<file path="config.mk">
export PLATFORM = ihp-sg13g2
export DESIGN_NAME = dmem_arbiter
export DESIGN_NICKNAME = d
export VERILOG_FILES = /design/src/rtl/dmem_arbiter.sv
export SDC_FILE = /design/constraint.sdc
export NUM_CORES = 1
export LEC_CHECK = 0
export ABC_AREA = 1
export BUFFER_PORTS_ARGS = -buffer_cell sg13g2_buf_2
export CAP_MARGIN = 10
export CORE_AREA = 22 22 104 107
export CTS_BUF_LIST = sg13g2_buf_4 sg13g2_buf_8
export DETAILED_ROUTE_END_ITERATION = 16
export DIE_AREA = 0 0 126 129
export PLACE_DENSITY = 0.82
export SYNTH_ARGS = -nofsm -noshare
export SYNTH_HDL_FRONTEND = slang
export SYNTH_SLANG_ARGS = --single-unit
</file>
<file path="constraint.sdc">
create_clock -name clk -period 1.9 [get_ports clk]
set_clock_uncertainty 0.1 [all_clocks]
set_input_delay 0.38 -clock clk [delete_from_list [all_inputs] [get_ports clk]]
set_output_delay 0.38 -clock clk [all_outputs]
set_load 0.02 [all_outputs]
</file>
<file path="src/rtl/dmem_arbiter.sv">
// dmem_arbiter: shares the single data-memory port between the CPU load/store path and a DMA master.
// Build option DMEM_ARB_STATS_EN adds saturating beat and stall statistics counters.
module dmem_arbiter #(
   parameter int ADDR_W       = 16,
   parameter int DATA_W       = 16,
   parameter int MAX_BURST    = 8,
   parameter int STARVE_LIMIT = 4
) (
   input  logic              clk,
   input  logic              reset,
   input  logic              cpu_req,
   input  logic              cpu_we,
   input  logic [ADDR_W-1:0] cpu_addr,
   input  logic [DATA_W-1:0] cpu_wdata,
   output logic [DATA_W-1:0] cpu_rdata,
   output logic              cpu_stall,
   input  logic              dma_req,
   input  logic              dma_we,
   input  logic [ADDR_W-1:0] dma_addr,
   input  logic [DATA_W-1:0] dma_wdata,
   input  logic              dma_last,
   output logic              dma_gnt,
   output logic [DATA_W-1:0] dma_rdata,
   output logic              dma_rvalid,
   output logic [ADDR_W-1:0] mem_addr,
   output logic [DATA_W-1:0] mem_wdata,
   output logic              mem_we,
   output logic              mem_re,
   input  logic [DATA_W-1:0] mem_rdata
`ifdef DMEM_ARB_STATS_EN
   ,
   output logic [15:0]       stat_dma_beats,
   output logic [15:0]       stat_cpu_stalls
`endif
);

   localparam int BW = $clog2(MAX_BURST + 1);
   localparam int SW = $clog2(STARVE_LIMIT + 1);
   localparam logic [BW-1:0] BURST_END  = BW'(MAX_BURST - 1);
   localparam logic [SW-1:0] STARVE_END = SW'(STARVE_LIMIT - 1);
   localparam logic [SW-1:0] STARVE_MAX = SW'(STARVE_LIMIT);

   typedef enum logic {
      CPU_OWN = 1'b0,
      DMA_OWN = 1'b1
   } state_t;

   state_t        state;
   logic [SW-1:0] starve_cnt;
   logic [BW-1:0] beat_cnt;

   logic dma_own;
   logic beat;
   logic read_beat;
   logic burst_done;
   logic grant_dma;

   assign dma_own    = (state == DMA_OWN);
   assign beat       = dma_own & dma_req;
   assign read_beat  = beat & ~dma_we;
   assign burst_done = beat & (dma_last | (beat_cnt == BURST_END));
   // CPU keeps the port unless it is idle or the DMA has waited long enough.
   assign grant_dma  = ~dma_own & dma_req & (~cpu_req | (starve_cnt == STARVE_END));

   assign dma_gnt   = dma_own;
   assign cpu_stall = dma_own & cpu_req;
   assign cpu_rdata = mem_rdata;

   always_comb begin
      // NOTE: every output gets a default first so no path can infer a latch.
      mem_addr  = cpu_addr;
      mem_wdata = cpu_wdata;
      mem_we    = cpu_req & cpu_we;
      mem_re    = cpu_req & ~cpu_we;
      if (dma_own) begin
         mem_addr  = dma_addr;
         mem_wdata = dma_wdata;
         mem_we    = dma_req & dma_we;
         mem_re    = dma_req & ~dma_we;
      end
   end

   // NOTE: sequential state uses non-blocking assignments so all registers update together at the edge.
   always_ff @(posedge clk or negedge reset) begin
      if (!reset) begin
         state      <= CPU_OWN;
         starve_cnt <= '0;
         beat_cnt   <= '0;
         dma_rdata  <= '0;
         dma_rvalid <= 1'b0;
      end else begin
         dma_rvalid <= read_beat;
         if (read_beat) dma_rdata <= mem_rdata;

         case (state)
            CPU_OWN: begin
               if (!dma_req)
                  starve_cnt <= '0;
               else if (cpu_req && starve_cnt != STARVE_MAX)
                  starve_cnt <= starve_cnt + SW'(1);
               if (grant_dma) state <= DMA_OWN;
            end
            DMA_OWN: begin
               if (beat) beat_cnt <= beat_cnt + BW'(1);
               // An idle master hands the port back immediately.
               if (burst_done || !dma_req) begin
                  state      <= CPU_OWN;
                  beat_cnt   <= '0;
                  starve_cnt <= '0;
               end
            end
            default: state <= CPU_OWN;
         endcase
      end
   end

`ifdef DMEM_ARB_STATS_EN
   always_ff @(posedge clk or negedge reset) begin
      if (!reset) begin
         stat_dma_beats  <= '0;
         stat_cpu_stalls <= '0;
      end else begin
         if (beat && stat_dma_beats != 16'hFFFF)
            stat_dma_beats <= stat_dma_beats + 16'd1;
         if (cpu_stall && stat_cpu_stalls != 16'hFFFF)
            stat_cpu_stalls <= stat_cpu_stalls + 16'd1;
      end
   end
`endif

endmodule

</file>
* After elaboration in Yosys (flattened, before gate mapping)
Index checks and enable logic that the tools add are counted.
** Word-level totals
- Output and inout bits :: 69
- Bits of input ports :: 87
- Flip-flop bits (word level) :: 25
- Logic and storage cells :: 47
** Operators by class
- Bitwise logic cells :: 16
- $add $sub $neg :: 2
- Equality and inequality tests :: 5
- Multiplexer cells :: 13
- Reductions and logical operators :: 6
** Operator list (number)
- 2-to-1 mux 16 bit :: 2
- AND 1 bit :: 10
- 2-to-1 mux 3 bit :: 3
- 2-to-1 mux 4 bit :: 2
- one-hot mux 3 bit (2 select lines) :: 1
- adder 4 x 1 -> 4 bit, second input constant :: 1
- equality test 4 x 3 -> 1 bit, second input constant :: 1
- 2-to-1 mux 1 bit :: 4
- NOT 1 bit :: 4
- AND reduction 2 bit :: 2
- adder 3 x 1 -> 3 bit, second input constant :: 1
- equality test 3 x 2 -> 1 bit, second input constant :: 1
- inequality test 3 x 2 -> 1 bit, second input constant :: 1
- inequality test 3 bit, second input constant :: 1
- inequality test 2 x 1 -> 1 bit, second input constant :: 1
- bitwise OR 1 bit :: 2
- one-hot mux 1 bit (2 select lines) :: 1
- nonzero test 2 bit :: 1
- logical AND 1 bit :: 1
- zero test 1 bit :: 1
- logical OR 1 bit :: 1

* Logic depth before layout (Yosys ltp)
Gate-level depths: netlist of run 1.
- Depth after elaboration :: 6
- Mapped depth :: 8
- Depth with buffers taken out :: 7

* Worst setup path after synthesis of run 1
No wires, ideal clock.
- Kind :: flip-flop to output port
- From :: register state (netlist: dma_gnt)
- To :: output mem_re
- Data required time :: 1.420 ns
- Path slack :: 0.650 ns
- Cell stages (with the launch flop) :: 8
- Buffers on the path :: 3
- Arrival :: 0.770 ns
- Cell sequence :: dfrbpq_1 buf_16 nand2_2 nor2_2 buf_8 buf_16 inv_1 o21ai_1
** On the way
- Longest elaborated chain between the ends :: 1
** Ends and longest elaborated chain
- start, declared :: line 48 : state_t state;
- start signal, assigned :: line 86 : state <= CPU_OWN;
- start signal, assigned :: line 101 : if (grant_dma) state <= DMA_OWN;
- start signal, assigned :: line 107 : state <= CPU_OWN;
- 2-to-1 mux 1 bit :: line 75 : if (dma_own) begin
- end, declared :: line 28 : output logic mem_re,
Every way passes these cells.

* Worst setup path in the final report of run 1
- From :: register state (netlist: dma_gnt)
- To :: output mem_addr[4]
** On the way
- Longest elaborated chain between the ends :: 1
** Ends and longest elaborated chain
- 2-to-1 mux 16 bit :: line 75
- end, declared :: line 25 : output logic [ADDR_W-1:0] mem_addr,
Every way passes these cells.

==> results of run 1 <==
[metal layers]
| layer | routed length (µm) | GRT usage | vias up |
|---|---|---|---|
| Metal1 | - | - | 816 |
| Metal3 | 3335 | 0.09912 | 10 |
| Metal4 | 124 | 0 | 0 |
| Metal2 | 5051 | 0.1995 | 589 |
| Metal5 | 0 | 0 | - |
[registers in the layout, summed over array words and instances (netlist names)]
signal      flops
dma_gnt         1
beat_cnt        4
dma_rvalid      1
dma_rdata      16
starve_cnt      3
[area by class of cell]
cell class	count	area (µm²)	share of cell area
clock inverter	3	16.33	0.003944
clock buffer	5	72.58	0.01753
inverter	11	72.58	0.01753
timing repair buffer	166	1490	0.3598
sequential	25	1225	0.2958
multi-input combinational	93	1265	0.3054
[worst max-delay path by stage]
stage / slack (ps) / endpoint
global route: 200 / mem_addr[1]
global placement: 530 / mem_addr[14]
floorplan: 650 / mem_re
detailed placement: 510 / mem_addr[10]
finish: 310 / mem_addr[4]
CTS: 290 / mem_addr[10]
[power by group]
part           switching, mW  internal, mW
sequential            0.0448         0.868
combinational          0.254         0.262
clock                  0.105         0.102
[tightest hold or removal path: stages, from the launching register on]
cell	delay, ps
dfrbpq_1	170
inv_1	40
nor2_1	30
[synth_stat cells, types with 2 or more instances]
master    count
buf_2         3
mux2_1       48
nor2_1        5
inv_1        10
a21oi_1       4
buf_16        2
o21ai_1       4
nand2_2       5
dfrbpq_1     25
nand3_1       5
buf_1        16
nand2_1      16
[cells by family after synthesis]
logic type	count (synthesis)	share of synthesized area
simple gates	36	0.1088
compound gates	8	0.02574
mux	48	0.3089
buf+inv	33	0.1171
flops	25	0.4344
xor+xnor	1	0.005148
[stage by stage]
stage | hold slack (ps) | instance area (µm²) | setup slack, ps | std cells | util
global placement | 170.7 | 4052 | 529.9 | 295 | 0.5971
CTS | 186.4 | 4140 | 288.4 | 303 | 0.6102
floorplan | 154.5 | 2820 | 650.4 | 151 | -
global route | 206.6 | 4140 | 195.4 | 303 | 0.6102
detailed placement | 172.0 | 4052 | 509.4 | 295 | 0.5971
finish | 180.8 | 4140 | 307.3 | 303 | 0.6102
==> flow_summary.ini, run 1 <==
[sta]
rsz0062_at_grt = no
hold_viol = 0
drv_fanout = 0
fmax_mhz = 627.9
relSlewSlack = 0.9080
slew_violations = 0
layout_worst_path_cycle_share = 0.8383
worstMarginPinSlew_ps = 230.7
finalCriticalPeriod_ps = 1593
setup_viol = 0
tns_ps = 0

[drt]
vias = 1415
drc = 0
routed_wirelength_um = 8511
dr.pass1.iters = 4
antenna_left = 0
via_per_inst = 4.670
initialDrtViolationCount = 74
wire_per_inst_um = 28.09

[final_layout]
final_common_cell = buf_2
mostFrequentLayoutCells = buf_2 (157), mux2_1 (48), dfrbpq_1 (25)
finalNetCount = 389
fill_cells = 388
n_antenna_cell = 0
layout-drive-gt1-share = 0.5611
syn2layout_area_growth_pct = 46.85

[floorplan]
initial_core_util = 0.4155
die-area_um2 = 16250
top_level_ports = 156
die_y_um = 129
core-area_um2 = 6786
num_rows = 22
fp.dieW_um = 126
well_tap_count = 0

[pwr]
powerDensity_nw_per_um2 = 395.1
ir_worst_vdd_uv = 5064
p_leak_nw = 190.4
power_mw = 1.636

[worst_setup_path]
critical_path.top_delay_family = buffers and inverters
critical_path_arrival_ps = 1110
path_cells = buf_1 -> buf_1 -> mux2_1 -> buf_2
r2r-start = dma_gnt
critPathMaxFanout = 8
timing.rr.end = dma_rdata[9]
cpPeakStageDelay_ps = 320
cp-end-kind = output pin
start_kind = register
cp_num_cells = 4
worstPathRequired_ps = 1420
crit_start = dma_gnt
critPathBufInv = 3
regToRegSetupSlack_ps = 750
critical_path_class = register to output pin
crit_slowest_cell = dfrbpq_1
r2r_cells = 4
critPathMostFrequentCell = buf_1

[grt]
grt_start_max_net_pins = 9
grt-ovfl-total = 0
grt_pass1_wl_um = 12210
grt_pass1_vias = 1587
grt_use_total = 0.07104
grt_antenna_before_repair = 0

[clock_tree]
cts_buffer_depth = 2
cts_tree = built
root_buffer = buf_4
clock_latency_ps = 190
clock-sinks = 25
cts_resized = 0
tritoncts.num_buffers = 5
cts_max_level = 2
cts_setup_buffers = 0
clk_pin_slew_worst_paths_ps = 50
cts-hold-fix-buffers = 0

[synth]
synth_nets = 238
synth_seq_area_share = 0.4344
synth_cell_types = 20
syn_area_um2 = 2820
syn_area_per_cell_um2 = 18.67
synthFlopType = dfrbpq_1
synthDominantCellAreaShare = 0.4344
synthCells = 151
yosysWarnings = 1
synth_top_area_cell = dfrbpq_1
synth_area_leaders = dfrbpq_1 (43%), mux2_1 (31%), buf_1 (4.1%)
synth_seq_cells = 25

[flow_run]
maxCapViolations = 0

[placed_design]
gp_congestion = 0.5926
io_buffers = 155
dp.final_hpwl_um = 7703

[hold_path]
min_path_type = register to register
min_to = beat_cnt[3]
hold_start = beat_cnt[3]
hold_depth = 2

[status]
status = finished, final reports clean
No activity file was read; power rests on OpenSTA's default activity.
==> run 2, diff against run 1 <==
--- a/config.mk
+++ b/config.mk
@@ -8,11 +8,11 @@
 export ABC_AREA = 1
 export BUFFER_PORTS_ARGS = -buffer_cell sg13g2_buf_2
 export CAP_MARGIN = 10
-export CORE_AREA = 22 22 104 107
+export CORE_AREA = 22 22 106 109
 export CTS_BUF_LIST = sg13g2_buf_4 sg13g2_buf_8
 export DETAILED_ROUTE_END_ITERATION = 16
-export DIE_AREA = 0 0 126 129
-export PLACE_DENSITY = 0.82
+export DIE_AREA = 0 0 128 131
+export PLACE_DENSITY = 0.78
 export SYNTH_ARGS = -nofsm -noshare
 export SYNTH_HDL_FRONTEND = slang
 export SYNTH_SLANG_ARGS = --single-unit
==> constraint.sdc (replaced) <==
create_clock -name clk -period 1.6 [get_ports clk]
set_clock_uncertainty 0.1 [all_clocks]
set_input_delay 0.32 -clock clk [delete_from_list [all_inputs] [get_ports clk]]
set_output_delay 0.32 -clock clk [all_outputs]
set_load 0.02 [all_outputs]
==> run 2 against run 1 <==
Effect of this change: first-iteration DRC count rose by 6.8%; flip-flop and latch count unchanged; combinational power grew 20%; die area grew 3.2%; utilization shrank 1.1 points; register-to-register slack got worse by 280 ps; global-route usage fell by 0.46 points; power increased by 19%; clock power grew 22%; final cell count unchanged; critical path type unchanged; largest power group unchanged.
==> flow_summary.ini, run 2 (synthesis gave the netlist of run 1 again) <==
[worst_setup_path]
critical_path.top_delay_family = buffers and inverters
critical_path_arrival_ps = 1050
cpPeakStageDelay_ps = 250
cp-end-kind = output pin
critical_path_class = register to output pin
worstPathRequired_ps = 1180
start_kind = register
path_cells = buf_8 -> buf_1 -> mux2_1 -> buf_2
crit_slowest_cell = dfrbpq_2
critPathMaxFanout = 8
critPathBufInv = 3

[pwr]
ir_worst_vdd_uv = 6080
power_mw = 1.955
p_leak_nw = 205.3
powerDensity_nw_per_um2 = 470.0

[floorplan]
num_rows = 22
well_tap_count = 0
fp.dieW_um = 128
die_y_um = 131
core-area_um2 = 6946
die-area_um2 = 16770
top_level_ports = 156
initial_core_util = 0.4060

[grt]
grt_use_total = 0.06644
grt_pass1_wl_um = 11870
grt_pass1_vias = 1536
grt_antenna_before_repair = 0
grt-ovfl-total = 0
grt_start_max_net_pins = 9

[final_layout]
n_antenna_cell = 0
final_common_cell = buf_2
fin_util = 0.5987
finalNetCount = 389
final_cell_area_um2 = 4159
fill_cells = 375
largest-register = dma_rdata
layout-drive-gt1-share = 0.5677
top_regs = dma_rdata: 16 flops, beat_cnt: 4 flops, starve_cnt: 3 flops
final_cells = 303
mostFrequentLayoutCells = buf_2 (157), mux2_1 (48), dfrbpq_1 (24)
syn2layout_area_growth_pct = 47.49
largest_reg_flops = 16

[sta]
drv_fanout = 0
hold_viol = 0
finalCriticalPeriod_ps = 1467
slew_violations = 0
worstMarginPinSlew_ps = 226.1
layout_worst_path_cycle_share = 0.9172
rsz0062_at_grt = no
setup_viol = 0
worst_slack_ps = 132.6
fmax_mhz = 681.5
relSlewSlack = 0.9098
tns_ps = 0
hold_slack_ps = 190.2

[placed_design]
placed_cell_area_um2 = 4068
dp.final_hpwl_um = 7752
io_buffers = 155
dp.cells = 295
gp_congestion = 0.6146
preCtsSetupSlack_ps = 262.6

[drt]
antenna_left = 0
vias = 1442
routed_wirelength_um = 8607
wl_metal3_um = 4058
dr.pass1.iters = 4
wire_per_inst_um = 28.41
wl_metal4_um = 32
via_per_inst = 4.759
initialDrtViolationCount = 79
drt-metal2-wl_um = 4516
drc = 0

[clock_tree]
cts-hold-fix-buffers = 0
clock_latency_ps = 190
cts_tree = built
cts_setup_buffers = 0
clk_pin_slew_worst_paths_ps = 50
root_buffer = buf_4
clock-sinks = 25
cts_buffer_depth = 2
cts_max_level = 2
tritoncts.num_buffers = 5

[status]
status = finished, final reports clean

[hold_path]
min_path_type = register to register

[flow_run]
maxCapViolations = 0
run 2: cell count changes in the layout (fill, tap and decap cells not counted):
cell	before	now
dfrbpq_2	0	1
dfrbpq_1	25	24
buf_1	9	8
buf_8	0	1
run 2: worst reg2reg max path, delay by kind of cell, from the launching register on:
kind | cells | stage delay [ps]
muxes | 1 | 210
buffers and inverters | 1 | 250
and+or+nand+nor | 2 | 210
DFF | 1 | 250
run 2: where the power goes:
group | internal (mW) | switching (mW)
clock | 0.121 | 0.131
combinational | 0.315 | 0.303
sequential | 1.03 | 0.0535
run 2: final timing paths:
check | cells after the start | slack (ps) | end | from
max in group asynchronous | 2 | 850 | dma_rdata[6] | reset
max reg2reg | 4 | 470 | dma_rdata[1] | dma_gnt
max | 4 | 130 | mem_wdata[10] | dma_gnt
min in group asynchronous | 1 | 260 | dma_rvalid | reset
min reg2reg | 2 | 190 | beat_cnt[3] | beat_cnt[3]
min | 2 | 190 | beat_cnt[3] | beat_cnt[3]
run 2: metal layers:
metal,global-route usage,share of wire
Metal2,0.1596,0.52
Metal3,0.1110,0.47
Metal4,0,0.0037
Metal5,0,0
run 2: layout make-up:
cell class                      count  area, µm²  area share
Timing Repair Buffer              166       1506      0.3621
Clock buffer                        5      72.58     0.01745
Sequential cell                    25       1227      0.2949
Inverter                           11      72.58     0.01745
Clock inverter                      3      16.33    0.003927
Multi-Input combinational cell     93       1265      0.3041
run 2: what timing repair did:
action,in CTS,in global routing
endpoints found under the setup margin,0,6
resized for setup,0,1
hold endpoints to repair,0,0
==> run 3, diff against run 2 <==
--- a/config.mk
+++ b/config.mk
@@ -8,11 +8,12 @@
 export ABC_AREA = 1
 export BUFFER_PORTS_ARGS = -buffer_cell sg13g2_buf_2
 export CAP_MARGIN = 10
-export CORE_AREA = 22 22 106 109
+export CORE_AREA = 22 22 107 110
 export CTS_BUF_LIST = sg13g2_buf_4 sg13g2_buf_8
 export DETAILED_ROUTE_END_ITERATION = 16
-export DIE_AREA = 0 0 128 131
-export PLACE_DENSITY = 0.78
+export DIE_AREA = 0 0 129 132
+export PLACE_DENSITY = 0.77
+export RECOVER_POWER = 100
 export SYNTH_ARGS = -nofsm -noshare
 export SYNTH_HDL_FRONTEND = slang
 export SYNTH_SLANG_ARGS = --single-unit
==> run 3 against run 2 <==
Effect of this change: flip-flop and latch count stayed put; die area up 1.6%; critical endpoint is now mem_re; critical path depth grew 2; utilization shrank 5.3 points; cell area decreased by 3.6%.
==> flow_summary.ini, run 3 (synthesis gave the netlist of run 1 again) <==
[floorplan]
num_rows = 23
well_tap_count = 0
die_y_um = 132
initial_core_util = 0.3839
core-area_um2 = 7345
fp.dieW_um = 129
die-area_um2 = 17030
top_level_ports = 156

[worst_setup_path]
r2r_cells = 7
critical_path_class = register to output pin
worstPathRequired_ps = 1180
critical_path_arrival_ps = 1000
cp-end-kind = output pin
timing.rr.end = starve_cnt[0]
critPathMaxFanout = 8
start_kind = register
regToRegSetupSlack_ps = 370
r2r-start = dma_gnt

[pwr]
powerDensity_nw_per_um2 = 473.4
p_leak_nw = 225.9
ir_worst_vdd_uv = 2795
power_mw = 1.898

[final_layout]
top_regs = dma_rdata: 16 flops, beat_cnt: 4 flops, starve_cnt: 3 flops
layout-drive-gt1-share = 0.3148
largest_reg_flops = 16
mostFrequentLayoutCells = buf_2 (87), buf_1 (81), mux2_1 (48)
final_common_cell = buf_2
finalNetCount = 391
fill_cells = 456
final_cell_area_um2 = 4010
syn2layout_area_growth_pct = 42.21
largest-register = dma_rdata
n_antenna_cell = 0

[flow_run]
maxCapViolations = 0

[hold_path]
hold_depth = 2
min_to = beat_cnt[3]
hold_start = beat_cnt[3]
min_path_type = register to register

[sta]
hold_slack_ps = 182.1
relSlewSlack = 0.9092
layout_worst_path_cycle_share = 0.8865
worstMarginPinSlew_ps = 227.7
tns_ps = 0
worst_slack_ps = 181.6
slew_violations = 0
rsz0062_at_grt = no
hold_viol = 0
finalCriticalPeriod_ps = 1418
setup_viol = 0
fmax_mhz = 705.0
drv_fanout = 0

[drt]
routed_wirelength_um = 8579
antenna_left = 0
drc = 0
via_per_inst = 4.823
dr.pass1.iters = 4
initialDrtViolationCount = 62
vias = 1471
wire_per_inst_um = 28.13

[clock_tree]
clock_latency_ps = 190
cts-hold-fix-buffers = 0
cts_buffer_depth = 2
clk_pin_slew_worst_paths_ps = 50
tritoncts.num_buffers = 5
cts_resized = 0
cts_setup_buffers = 0
root_buffer = buf_4
clock-sinks = 25
cts_max_level = 2
cts_tree = built

[grt]
grt_use_total = 0.06384
grt_start_max_net_pins = 9
grt_pass1_vias = 1533
grt_pass1_wl_um = 11520
grt-ovfl-total = 0
grt_antenna_before_repair = 0

[status]
status = finished, final reports clean

[placed_design]
preCtsSetupSlack_ps = 393.8
gp_congestion = 0.5781
io_buffers = 155
placed_cell_area_um2 = 4064
dp.final_hpwl_um = 7815
## run 3: changes by cell type in the layout (fill, tap and decap cells not counted)
| cell | before | now |
|---|---|---|
| dfrbpq_1 | 24 | 25 |
| buf_8 | 1 | 0 |
| nand2_1 | 16 | 19 |
| buf_1 | 8 | 81 |
| nor3_2 | 1 | 0 |
| nand2_2 | 5 | 2 |
| buf_2 | 157 | 87 |
| nor3_1 | 1 | 2 |
| dfrbpq_2 | 1 | 0 |
## run 3: worst max-delay path by stage
stage	from	to	slack, ps	depth (start not counted)
detailed placement	dma_gnt	dma_rdata[15]	390	5
floorplan	dma_gnt	mem_re	410	7
global placement	dma_gnt	mem_wdata[4]	440	3
finish	dma_gnt	mem_re	180	6
CTS	dma_gnt	mem_re	180	6
global route	dma_gnt	mem_re	70	6
## run 3: critical path: stages, from the launching register on
cell and delay (ps):
dfrbpq_1 250, buf_2 190, nand2_1 80, nor2_2 90, inv_1 40, o21ai_1 40
buf_2 120
## run 3: final cells by class
cell class	instances	area, µm²	area share
multi-input combinational	93	1246	0.3109
timing repair buffer	168	1377	0.3434
inverter	11	72.58	0.01810
clock inverter	3	16.33	0.004072
clock buffer	5	72.58	0.01810
sequential	25	1225	0.3054
## run 3: routing by layer
metal	GRT usage	wire, µm
Metal5	0	0
Metal4	0	65
Metal3	0.1006	3987
Metal2	0.1611	4527
## run 3: through the flow
stage                     std cells  utilization
after floorplan                 151            -
after global placement          297       0.5534
after detailed placement        297       0.5534
after CTS                       305       0.5655
after global routing            305       0.5459
final                           305       0.5459
## run 3: power by group
group / internal, mW / switching (mW) / total (mW)
logic: 0.265 / 0.301 / 0.566
clock network: 0.121 / 0.129 / 0.250
registers: 1.03 / 0.0520 / 1.08
